## config.mk

```make
export PLATFORM = asap7
export DESIGN_NAME = orientation_rx
export DESIGN_NICKNAME = d
export VERILOG_FILES = /design/src/rtl/orientation_pkg.sv /design/src/rtl/orientation_rx_sync_edge.sv /design/src/rtl/orientation_rx.sv
export SDC_FILE = /design/constraint.sdc
export NUM_CORES = 1
export LEC_CHECK = 0
export BUFFER_PORTS_ARGS = -buffer_cell BUFx3_ASAP7_75t_R
export CORE_MARGIN = 2.5
export CORE_UTILIZATION = 55
export CORNER = TC
export CTS_CLUSTER_SIZE = 8
export DETAILED_ROUTE_END_ITERATION = 7
export GPL_ROUTABILITY_DRIVEN = 1
export PLACE_DENSITY = 0.77
export SLEW_MARGIN = 20
export SYNTH_ARGS = -nofsm -noshare
export SYNTH_HDL_FRONTEND = slang
export SYNTH_SLANG_ARGS = --single-unit
```

## constraint.sdc

```tcl
# times in ps, capacitances in fF
create_clock -name clk -period 310 [get_ports clk]
set_input_delay 15.5 -clock clk [delete_from_list [all_inputs] [get_ports clk]]
set_output_delay 15.5 -clock clk [all_outputs]
set_load 1 [all_outputs]
```

## src/rtl/orientation_pkg.sv

```systemverilog
// Shared types and constants for the orientation SPI receiver and the face renderer.
package orientation_pkg;

  localparam int unsigned WORD_W_DEF = 32;
  localparam int unsigned SQUARES    = 9;
  localparam int unsigned SQ_W       = 3;

  // Square color codes, shared with the renderer's color conversion
  localparam logic [SQ_W-1:0] COLOR_RED    = 3'b000;
  localparam logic [SQ_W-1:0] COLOR_ORANGE = 3'b001;
  localparam logic [SQ_W-1:0] COLOR_YELLOW = 3'b010;
  localparam logic [SQ_W-1:0] COLOR_GREEN  = 3'b011;
  localparam logic [SQ_W-1:0] COLOR_BLUE   = 3'b100;
  localparam logic [SQ_W-1:0] COLOR_PURPLE = 3'b101;

  typedef enum logic [2:0] {
    IDLE   = 3'd0,
    SHIFT  = 3'd1,
    COMMIT = 3'd2,
    RENDER = 3'd3,
    DONE   = 3'd4
  } state_e;

  // True when every square field holds a defined color code
  function automatic logic squares_ok(input logic [SQUARES*SQ_W-1:0] f);
    logic ok;
    ok = 1'b1;
    for (int k = 0; k < int'(SQUARES); k++) begin
      if (f[k*SQ_W +: SQ_W] > COLOR_PURPLE) ok = 1'b0;
    end
    return ok;
  endfunction

endpackage

```

## src/rtl/orientation_rx_sync_edge.sv

```systemverilog
// Multi-stage pin synchronizer with registered rise/fall pulses against a delayed copy.
module sync_edge #(
  parameter int unsigned SYNC_STAGES = 2
) (
  input  logic clk,
  input  logic reset_n,
  input  logic din,
  output logic q,
  output logic rise,
  output logic fall
);

  logic [SYNC_STAGES-1:0] sync_r;
  logic                   q_d;

  always_ff @(posedge clk or negedge reset_n) begin
    if (!reset_n) begin
      sync_r <= '0;
      q_d    <= 1'b0;
      rise   <= 1'b0;
      fall   <= 1'b0;
    end else begin
      sync_r <= {sync_r[SYNC_STAGES-2:0], din};
      q_d    <= sync_r[SYNC_STAGES-1];
      rise   <= sync_r[SYNC_STAGES-1] & ~q_d;
      fall   <= ~sync_r[SYNC_STAGES-1] & q_d;
    end
  end

  assign q = sync_r[SYNC_STAGES-1];

endmodule

```

## src/rtl/orientation_rx.sv

```systemverilog
// Oversampled SPI receiver for the cube orientation word with renderer handshake.
// Optional build macro ORIENT_CHECK_EN adds color-field validation at commit.
module orientation_rx
  import orientation_pkg::*;
#(
  parameter int unsigned WORD_W      = WORD_W_DEF,
  parameter int unsigned SYNC_STAGES = 2
) (
  input  logic              clk,
  input  logic              reset_n,
  input  logic              sck,
  input  logic              sdi,
  input  logic              load,
  input  logic              frame_done,
  output logic [WORD_W-1:0] orientation,
  output logic              orient_valid,
  output logic              done,
  output logic              frame_err
);

  localparam int unsigned CNT_W = $clog2(WORD_W + 2);
  localparam logic [CNT_W-1:0] CNT_FULL = CNT_W'(WORD_W);
  localparam logic [CNT_W-1:0] CNT_SAT  = CNT_W'(WORD_W + 1);

  logic sdi_s;
  logic sck_rise, load_rise, load_fall;
  logic unused_sck_q, unused_sck_fall, unused_load_q, unused_sdi_rise, unused_sdi_fall;

  sync_edge #(.SYNC_STAGES(SYNC_STAGES)) u_sck (
    .clk(clk), .reset_n(reset_n), .din(sck),
    .q(unused_sck_q), .rise(sck_rise), .fall(unused_sck_fall)
  );

  sync_edge #(.SYNC_STAGES(SYNC_STAGES)) u_load (
    .clk(clk), .reset_n(reset_n), .din(load),
    .q(unused_load_q), .rise(load_rise), .fall(load_fall)
  );

  sync_edge #(.SYNC_STAGES(SYNC_STAGES)) u_sdi (
    .clk(clk), .reset_n(reset_n), .din(sdi),
    .q(sdi_s), .rise(unused_sdi_rise), .fall(unused_sdi_fall)
  );

  state_e            state;
  logic [WORD_W-1:0] sh, sh_nxt_c;
  logic [CNT_W-1:0]  bcnt, bcnt_nxt_c;
  logic              frame_ok_c;

  // Shift applied ahead of the commit decision so a coincident sck rise is counted
  always_comb begin
    sh_nxt_c   = sh;
    bcnt_nxt_c = bcnt;
    if (state == SHIFT && sck_rise) begin
      sh_nxt_c = {sh[WORD_W-2:0], sdi_s};
      if (bcnt != CNT_SAT) bcnt_nxt_c = bcnt + CNT_W'(1);
    end
  end

`ifdef ORIENT_CHECK_EN
  always_comb begin
    frame_ok_c = (bcnt_nxt_c == CNT_FULL)
              && (sh_nxt_c[WORD_W-1:SQUARES*SQ_W] == '0)
              && squares_ok(sh_nxt_c[SQUARES*SQ_W-1:0]);
  end
`else
  always_comb begin
    frame_ok_c = (bcnt_nxt_c == CNT_FULL);
  end
`endif

  always_ff @(posedge clk or negedge reset_n) begin
    if (!reset_n) begin
      state        <= IDLE;
      sh           <= '0;
      bcnt         <= '0;
      orientation  <= '0;
      orient_valid <= 1'b0;
      done         <= 1'b0;
      frame_err    <= 1'b0;
    end else begin
      orient_valid <= 1'b0;
      sh           <= sh_nxt_c;
      bcnt         <= bcnt_nxt_c;
      if (load_rise) begin
        // A new frame pre-empts whatever the block was doing
        state <= SHIFT;
        bcnt  <= '0;
        done  <= 1'b0;
      end else begin
        case (state)
          IDLE: state <= IDLE;
          SHIFT: begin
            if (load_fall) begin
              state <= COMMIT;
              if (frame_ok_c) begin
                orientation  <= sh_nxt_c;
                orient_valid <= 1'b1;
                frame_err    <= 1'b0;
              end else begin
                frame_err <= 1'b1;
              end
            end
          end
          COMMIT: state <= orient_valid ? RENDER : IDLE;
          RENDER: begin
            if (frame_done) begin
              state <= DONE;
              done  <= 1'b1;
            end
          end
          DONE:    state <= DONE;
          default: state <= IDLE;
        endcase
      end
    end
  end

endmodule

```

==> summary.txt, run 1 <==
Power and ir drop
  – Switching Share: between 30% and 40%
  – Max VDD drop: approximately 3600 uV
  – Pwr/cell area: about 10000 nW/um2
  – Combinational share of power: between 10% and 20%
  – Net switching power: 226 uW
  – Clock network power share: between 20% and 30%
  – Pint: between 400 and 500 uW
  – Seq pwr share: between 50 and 60%
  – Leak: roughly 56 nW

Critical path
  – Crit end category: flop
  – CP Launch Type: flop
  – CP Cell Sequence: OR2x2 > OR4x1 > OAI22x1 > BUFx3 > BUFx3 > AO21x1 > OA21x2
  – Critical path fanouts, max: 6
  – CP arrival: between 300 and 400 ps
  – Crit path largest cell delay: a little under 80 ps
  – Most common cell on crit path: BUFx3
  – Critical Path RT: about 360 ps
  – Cell with the largest stage delay on the worst path: DFFASRHQNx1
  – CP Class: flop to flop

Logic synthesis
  – #FFs+latches synth: between 80 and 90
  – Post-Synthesis Cells: 333
  – Register area share after synthesis: about three fifths
  – Post-Syn Area: 54.2 um2
  – YS warnings: 1
  – Synth Area per Inst: about 0.16 um2
  – Synth unique cells: 26

Timing
  – Max Freq: about 3.2 GHz
  – Final worst setup slack: between 1 and 1.5 ps
  – Worst Max-Slew Pin Slew: around 220 ps
  – Final Cycle Share: around 100%
  – Final Hold Viols: 0
  – Clk_skew: 7.39 ps
  – Post-layout min period: around 310 ps
  – Max Transition Viols Final: 0
  – Rel. slew slack: 31.6%
  – Final setup fails: 0
  – Setup TNS: 0 ps

Route
  – Initial DRC count: between 80 and 90
  – Vias per cell: 6.17
  – Final antenna-violating net count: 0
  – Final WL: 1030 um
  – Via Count: approximately 3600
  – Drt wl/cell: between 1.5 and 2 um
  – Post-route DRC: 0
  – DRT Pass-1 Iters: 4

GRT
  – Vias in the first global route: about 3200
  – Largest net degree at the start of global routing: 50
  – First-pass GRT wire length: 1580 um
  – GRT Total Usage: roughly 5.3%
  – Global route overflow: 0

Clock network
  – CTS buffer count: 9
  – Clock-pin transition on the worst setup and hold timing paths: about 38 ps
  – Clock Tree Buf Depth: 2
  – Clock latency on the worst-skew pair: about 67 ps
  – Clock root buffer: BUFx2
  – CTS tree: done
  – Clock H-tree levels: 3
  – Sink Count: 87

Flow run
  – Max Cap Viol: 0

Placed design
  – Port bufs: 40
  – Post-DP HPWL: between 600 and 700 um
  – Placer Congestion: 0.542
  – DP Worst Slack: ~8 ps
  – Placement Cell Area: ~64 um2

Finish
  – Most frequent cells in the layout: DFFASRHQNx1, TIEHIx1, BUFx3
  – Filler Cell Count: 494
  – Final Cell Area: between 60 and 70 um2
  – Layout overhead on the synthesized area: 25.3%
  – Total Nets Final: ~510
  – Layout cell share with drive strength beyond 1: roughly 37%
  – Register Area: approximately 33 um2
  – # diodes: 0
  – Multi-input gate area: between 15 and 20 um2

Die
  – Site Rows: 36
  – Initial Utilization: a little under three fifths
  – Full die area: about 220 um2
  – Die width: between 10 and 15 um
  – Area of the core: a little under 100 um2
  – Die height: 14.9 um
  – Boundary Pins: 41

Status
  – Status: complete, no violations

Min path
  – Worst hold-check path type: input pin to flop
==> path summary, 6_finish.rpt <==
kind	startpoint	to	slack, ps	cells after the start
worst max-delay path	state[0]	orientation[12]	1	7
worst min-delay path	frame_done	state[0]	8	5
worst max register to register	state[0]	orientation[12]	1	7
worst min register to register	u_sck.sync_r[0]	u_sck.sync_r[1]	45	1
max in group asynchronous	reset_n	bcnt[3]	203	5
min in group asynchronous	reset_n	orientation[25]	12	5
==> area by class of cell <==
type	count	share of cell area (%)
Clock inverter	2	0.215
Sequential cell	87	48.6
Clock buffer	14	1.89
Multi-Input combinational cell	175	25.7
Timing Repair Buffer	88	11.7
Tie cell	87	5.60
Inverter	51	3.28
Tap cell	72	3.09
==> kinds of logic after synthesis <==
| kind of cell | after synthesis | synth area share, % |
|---|---|---|
| AOI/OAI and AO/OA | 112 | 21.5 |
| DFF | 87 | 60.9 |
| buffers and inverters | 70 | 6.86 |
| and+or+nand+nor | 62 | 10.4 |
| xor gates and xnor gates | 1 | 0.296 |
| other | 1 | 0.0807 |
==> cell usage after synthesis <==
cell | count | area share, %
AND2x2 | 37 | 6.0
AND3x1 | 6 | 0.97
AND4x1 | 1 | 0.19
AND5x1 | 1 | 0.22
AO21x1 | 34 | 5.5
AO221x1 | 1 | 0.27
AOI211x1 | 1 | 0.32
AOI21x1 | 32 | 6.9
BUFx2 | 12 | 1.6
BUFx3 | 7 | 1.1
DFFASRHQNx1 | 87 | 61
INVx1 | 51 | 4.1
NAND2x1 | 4 | 0.65
NAND2x2 | 1 | 0.27
NOR2x1 | 3 | 0.48
NOR3x1 | 1 | 0.30
OA211x2 | 3 | 0.65
OA21x2 | 38 | 7.2
OAI21x1 | 2 | 0.43
OAI22x1 | 1 | 0.27
OR2x2 | 3 | 0.48
OR3x1 | 2 | 0.32
OR4x1 | 2 | 0.38
OR5x1 | 1 | 0.22
TIEHIx1 | 1 | 0.081
XNOR2x2 | 1 | 0.30
==> sequential cells by signal, summed over array words and instances, names as in the netlist <==
name           flops
u_load.sync_r      2
u_load.rise        1
orient_valid       1
u_load.fall        1
frame_err          1
u_load.q_d         1
u_sck.rise         1
u_sck.sync_r       2
u_sck.q_d          1
done               1
sh                32
state              3
orientation       32
bcnt               6
u_sdi.sync_r       2
==> critical path: cells and delay by family, from the launching register on <==
family | cells | cell delay [ps]
AND/OR/NAND/NOR | 2 | 89
flip-flops | 1 | 79
AO/OA/AOI/OAI | 3 | 71
buffers and inverters | 2 | 52
==> stage by stage <==
| stage | util [%] | std cells | hold WS, ps | power [mW] |
|---|---|---|---|---|
| after global placement | 66.3 | 528 | 19.6 | 0.512 |
| after floorplan | - | 419 | -5.66 | 0.487 |
| after detailed placement | 66.3 | 528 | 19.6 | 0.515 |
| after global routing | 70.7 | 576 | 4.18 | 0.713 |
| after CTS | 69.4 | 564 | 5.85 | 0.688 |
| final | 70.7 | 576 | 8.22 | 0.691 |
==> power by group through the flow <==
stage               clock network, mW  logic [mW]  registers, mW
floorplan                           0      0.0980          0.389
global placement                    0       0.118          0.394
detailed placement                  0       0.119          0.396
CTS                             0.176       0.127          0.385
global route                    0.185       0.138          0.389
finish                          0.175       0.131          0.385
==> layer usage <==
metal	GRT usage (%)	wire length, um	vias to the layer above
M7	0	0	-
M6	0	0	0
M5	1.91	26	0
M4	1.53	110	34
M3	10.6	519	238
M2	11.9	372	1966
M1	-	-	1316
==> repair_timing <==
| action | in CTS | in global routing |
|---|---|---|
| hold buffers | 18 | 0 |
| endpoints found under the hold margin | 55 | 0 |
| pin swaps | 0 | 4 |
| cloned | 0 | 3 |
| setup buffers | 2 | 9 |
| resized for setup | 0 | 6 |
| setup endpoints to repair | 24 | 29 |
Note: power is estimated with default switching activity, not from simulation.
==> run 2: changes to the inputs <==
- PLACE_DENSITY: 0.77 -> 0.76
- SYNTH_HIERARCHICAL: not set -> 1
- SYNTH_MINIMUM_KEEP_SIZE: not set -> 0
==> summary.txt, run 2 <==
Timing
  – RSZ-0062 raised after global routing: true
  – Clk_skew: about 6.3 ps
  – Final worst setup slack: -4.91 ps
  – Final Cycle Share: 102%
  – Final setup fails: 26
  – Post-layout min period: 315 ps
  – Hold Slack: 10.0 ps
  – Worst Max-Slew Pin Slew: between 150 and 200 ps
  – Max Freq: 3.18 GHz
  – Rel. slew slack: ~38%
  – Final Hold Viols: 0
  – Max Transition Viols Final: 0
  – Setup TNS: -65.9 ps

Clock network
  – CTS tree: done
  – Clock latency on the worst-skew pair: approximately 66 ps
  – Clock root buffer: BUFx2
  – CTS buffer count: 9
  – Clock-pin transition on the worst setup and hold timing paths: between 30 and 40 ps
  – Clock H-tree levels: 3
  – Clock Tree Buf Depth: 2
  – Sink Count: just under 90

Power and ir drop
  – Pwr/cell area: between 9000 and 10000 nW/um2
  – Leak: 61.7 nW
  – Seq pwr share: between 50 and 60%
  – Switching Share: 33.1%
  – Net switching power: ~220 uW
  – Combinational share of power: between 20 and 25%
  – Max VDD drop: between 4000 and 5000 uV
  – Pint: between 400 and 500 uW
  – Clock network power share: 24.6%

Finish
  – Layout cell share with drive strength beyond 1: about 44%
  – Layout overhead on the synthesized area: 22.8%
  – Most frequent cells in the layout: DFFASRHQNx1, TIEHIx1, BUFx3
  – Filler Cell Count: 570
  – # diodes: 0
  – Top flop regs: orientation: 32 flops, sh: 32 flops, bcnt: 6 flops
  – Total Nets Final: 520
  – Multi-input gate area: roughly 23 um2
  – Final Instance Count excl. Fillers: 594
  – Fin util: just under 70%
  – Register Area: 33.0 um2

Die
  – Area of the core: between 100 and 150 um2
  – Die width: roughly 15 um
  – Full die area: 240 um2
  – Die height: approximately 15 um
  – Site Rows: 38
  – Initial Utilization: a little under three fifths
  – Boundary Pins: 41

Critical path
  – Crit path largest cell delay: 68 ps
  – Cell family with most CP delay: simple AND/OR/NAND/NOR gates
  – CP arrival: roughly 360 ps
  – Cell with the largest stage delay on the worst path: DFFASRHQNx1
  – Most common cell on crit path: NOR3x2
  – CP Class: flop to flop
  – CP Cell Sequence: OR3x1 > OR4x2 > NOR3x2 > XNOR2x2 > NOR3x2 > BUFx6f > AO21x2
  – Worst path bufs/invs: 1
  – Reg-to-reg slack, setup: -5 ps
  – FF-to-FF Start: bcnt[0]
  – CP Launch Type: flop
  – Critical Path RT: 359 ps
  – FF-to-FF path depth: 7
  – Critical path fanouts, max: 10
  – Crit end category: flop
  – Worst r2r dst: orientation[16]
  – Critical Path Source: bcnt[0]

Route
  – Vias per cell: ~6.4
  – Uppermost layer routed: M5
  – Routed wl M4: 91 um
  – Initial DRC count: between 70 and 80
  – M2 WL: 393 um
  – Drt wl/cell: 1.86 um
  – Final antenna-violating net count: 0
  – DRT Pass-1 Iters: 2
  – M3 wire len: 586 um
  – Via Count: 3779
  – Final WL: around 1100 um
  – Post-route DRC: 0

Placed design
  – Port bufs: 40
  – Dpl cells: 558
  – Placer Congestion: slightly above 0.5
  – DP Worst Slack: 0.00538 ps
  – Post-DP HPWL: a little under 800 um

Flow run
  – Max Cap Viol: 0

GRT
  – Vias in the first global route: roughly 3500
  – First-pass GRT wire length: between 1500 and 2000 um
  – Global route overflow: 0
  – GRT Total Usage: under 10%
  – Largest net degree at the start of global routing: 46

Logic synthesis
  – Post-Synthesis Cells: 348
  – YS warnings: 35
  – Post-Syn Area: roughly 60 um2
  – Synth Area per Inst: ~0.17 um2

Min path
  – Worst hold-check path type: input pin to flop
  – Min-Delay Path Depth: 5
  – Hold Path Sink: u_sdi/sync_r[0]
  – Hold Startpoint: sdi

Status
  – Failing checks: setup timing
  – Status: complete, but fails checks
-- run 2: cell type report --
cell class                      instances  share of cell area (%)
Clock buffer                           15                    1.78
Multi-Input combinational cell        181                    30.6
Inverter                               54                    3.35
Tie cell                               87                    5.12
Timing Repair Buffer                   94                    11.8
Tap cell                               76                    2.98
Sequential cell                        87                    44.4
-- run 2: metrics by stage --
stage | total power [mW] | cell area (um2)
2_1_floorplan | 0.479 | 64.2
3_3_place_gp | 0.511 | 71.2
3_5_place_dp | 0.516 | 71.2
4_1_cts | 0.678 | 73.8
5_1_grt | 0.701 | 74.4
6_report | 0.677 | 74.4
-- run 2: routing by layer --
metal,vias up,GRT usage (%)
M1,1388,-
M2,2173,11.6
M3,183,11.9
M4,35,1.82
M5,0,1.97
M6,0,0
M7,-,0
-- run 2: what timing repair did --
action | in CTS | in global routing
pin swaps | 1 | 1
gates cloned | 0 | 2
gates resized for setup | 0 | 8
setup buffers | 0 | 1
setup endpoints to repair | 28 | 33
hold buffers | 18 | 0
hold endpoints to repair | 50 | 0
-- run 2: worst max path at each step --
stage                            endpoint  slack, ps  cells after the start
after floorplan           orientation[10]        -26                      7
after global placement    orientation[25]          6                      7
after detailed placement  orientation[28]      0.005                      7
after CTS                 orientation[16]         -5                      7
after global routing      orientation[22]        -13                      7
final                     orientation[16]         -5                      7
-- run 2: power groups by stage --
stage / Combinational, mW / Clock [mW] / Sequential [mW]
floorplan: 0.110 / 0 / 0.369
global placement: 0.142 / 0 / 0.369
detailed placement: 0.145 / 0 / 0.371
CTS: 0.149 / 0.168 / 0.362
global route: 0.158 / 0.178 / 0.364
finish: 0.150 / 0.166 / 0.361
-- run 2: worst min-delay path: stages --
cell,delay (ps)
BUFx2,15
BUFx2,17
BUFx2,17
BUFx3,16
BUFx2,17
==> run 3: changes to the inputs <==
- clock period: 310 -> 350 ps (I/O delays scaled with it)
==> summary.txt, run 3 (synthesized netlist as in run 2, its figures left out) <==
Status
  – Status: complete, no violations

Timing
  – Final worst setup slack: approximately 4.3 ps
  – Final Cycle Share: a little over nine tenths
  – Clk_skew: approximately 7 ps
  – Worst Max-Slew Pin Slew: approximately 120 ps
  – Max Freq: 2.89 GHz
  – RSZ-0062 raised after global routing: false
  – Max Transition Viols Final: 0
  – Rel. slew slack: between 60% and 70%
  – Setup TNS: 0 ps
  – Post-layout min period: about 350 ps
  – Final setup fails: 0
  – Hold Slack: between 7 and 8 ps
  – Final Hold Viols: 0

Finish
  – Total Nets Final: roughly 510
  – Top flop regs: orientation: 32 flops, sh: 32 flops, bcnt: 6 flops
  – Most frequent cells in the layout: DFFASRHQNx1, TIEHIx1, BUFx3
  – # diodes: 0
  – Fin util: ~70%
  – Layout cell share with drive strength beyond 1: a little over two fifths
  – Layout overhead on the synthesized area: 21.5%
  – Filler Cell Count: approximately 540

Die
  – Boundary Pins: between 40 and 50
  – Area of the core: between 100 and 150 um2
  – Site Rows: 38
  – Initial Utilization: 56.6%
  – Die width: about 15 um
  – Full die area: around 240 um2
  – Die height: roughly 15 um

Critical path
  – Critical Path RT: roughly 400 ps
  – CP arrival: roughly 400 ps
  – FF-to-FF Start: bcnt[0]
  – Crit end category: flop
  – Worst r2r dst: orientation[14]
  – CP Class: flop to flop
  – Reg-to-reg slack, setup: around 4.3 ps
  – FF-to-FF path depth: 7
  – CP Launch Type: flop
  – Critical path fanouts, max: 29

Placed design
  – Port bufs: 40
  – Placer Congestion: 0.508
  – DP Worst Slack: between 15 and 20 ps
  – Post-DP HPWL: about 730 um

Route
  – Final WL: about 1000 um
  – DRT Pass-1 Iters: 3
  – Routed wl M4: just over 80 um
  – M3 wire len: approximately 530 um
  – Vias per cell: 6.32
  – Final antenna-violating net count: 0
  – Drt wl/cell: approximately 1.8 um
  – Initial DRC count: between 100 and 150
  – Post-route DRC: 0
  – M2 WL: roughly 390 um
  – Via Count: roughly 3700

Min path
  – Worst hold-check path type: input pin to flop
  – Min-Delay Path Depth: 5
  – Hold Startpoint: sdi
  – Hold Path Sink: u_sdi/sync_r[0]

GRT
  – Global route overflow: 0
  – Vias in the first global route: between 3000 and 4000
  – Largest net degree at the start of global routing: 88
  – First-pass GRT wire length: 1710 um
  – GRT Total Usage: 5.29%

Clock network
  – Sink Count: 87
  – CTS tree: done
  – Clock Tree Buf Depth: 2
  – Clock latency on the worst-skew pair: slightly below 70 ps
  – Clock H-tree levels: 3
  – Clock-pin transition on the worst setup and hold timing paths: between 40 and 50 ps
  – Clock root buffer: BUFx2
  – Post-CTS setup buffer count: 0
  – CTS buffer count: 9

Power and ir drop
  – Pwr/cell area: ~8400 nW/um2
  – Max VDD drop: ~3400 uV
  – Leak: roughly 59 nW

Flow run
  – Max Cap Viol: 0
## run 3: worst max-delay path by stage
stage               start               to  slack (ps)  cells after the start
2_1_floorplan     bcnt[1]  orientation[10]           9                      7
3_3_place_gp   u_sck/rise  orientation[28]          22                      8
3_5_place_dp   u_sck/rise  orientation[16]          20                      8
4_1_cts           bcnt[0]  orientation[27]           8                      7
5_1_grt           bcnt[0]  orientation[15]           1                      7
6_report          bcnt[0]  orientation[14]           4                      7
## run 3: cell type report
type                    instances  area [um2]  share of cell area (%)
tie cells                      87        3.81                    5.17
flip-flops and latches         87        33.0                    44.8
multi-input cells             181        22.8                    31.0
well taps                      76        2.22                    3.01
repair buffers                 82        7.71                    10.5
clock buffers                  13        1.31                    1.78
clock inverters                 3       0.277                   0.376
inverters                      54        2.49                    3.39
## run 3: layer usage
| layer | share of wire [%] | global-route usage, % | vias up |
|---|---|---|---|
| M1 | - | - | 1365 |
| M3 | 51 | 10.7 | 173 |
| M7 | 0 | 0 | - |
| M4 | 8.0 | 1.69 | 33 |
| M2 | 38 | 11.7 | 2115 |
| M6 | 0 | 0 | 0 |
| M5 | 2.7 | 1.69 | 0 |
## run 3: through the flow
stage	power, mW	std cells	instance area, um2
3_3_place_gp	0.449	546	69.9
5_1_grt	0.637	583	73.6
4_1_cts	0.614	576	72.5
3_5_place_dp	0.452	546	69.9
2_1_floorplan	0.424	431	64.2
6_report	0.616	583	73.6
## run 3: worst max-delay path, stage by stage, from the launching register on
cell and delay, ps:
DFFASRHQNx1 71, OR3x1 33, OR4x2 61, NOR3x2 24
XNOR2x2 36, BUFx10 35, OA31x2 40, AO21x2 16
## run 3: power breakdown
group          leakage, nW  switching [mW]  internal (mW)
Clock                 1.87           0.100         0.0666
Sequential            14.6          0.0325          0.287
Combinational         42.8          0.0743         0.0551
## run 3: timing repair
action                                  CTS  global route
endpoints found under the setup margin    0            14
resized for setup                         0             1
hold endpoints to repair                 22            23
hold buffers                             14             5
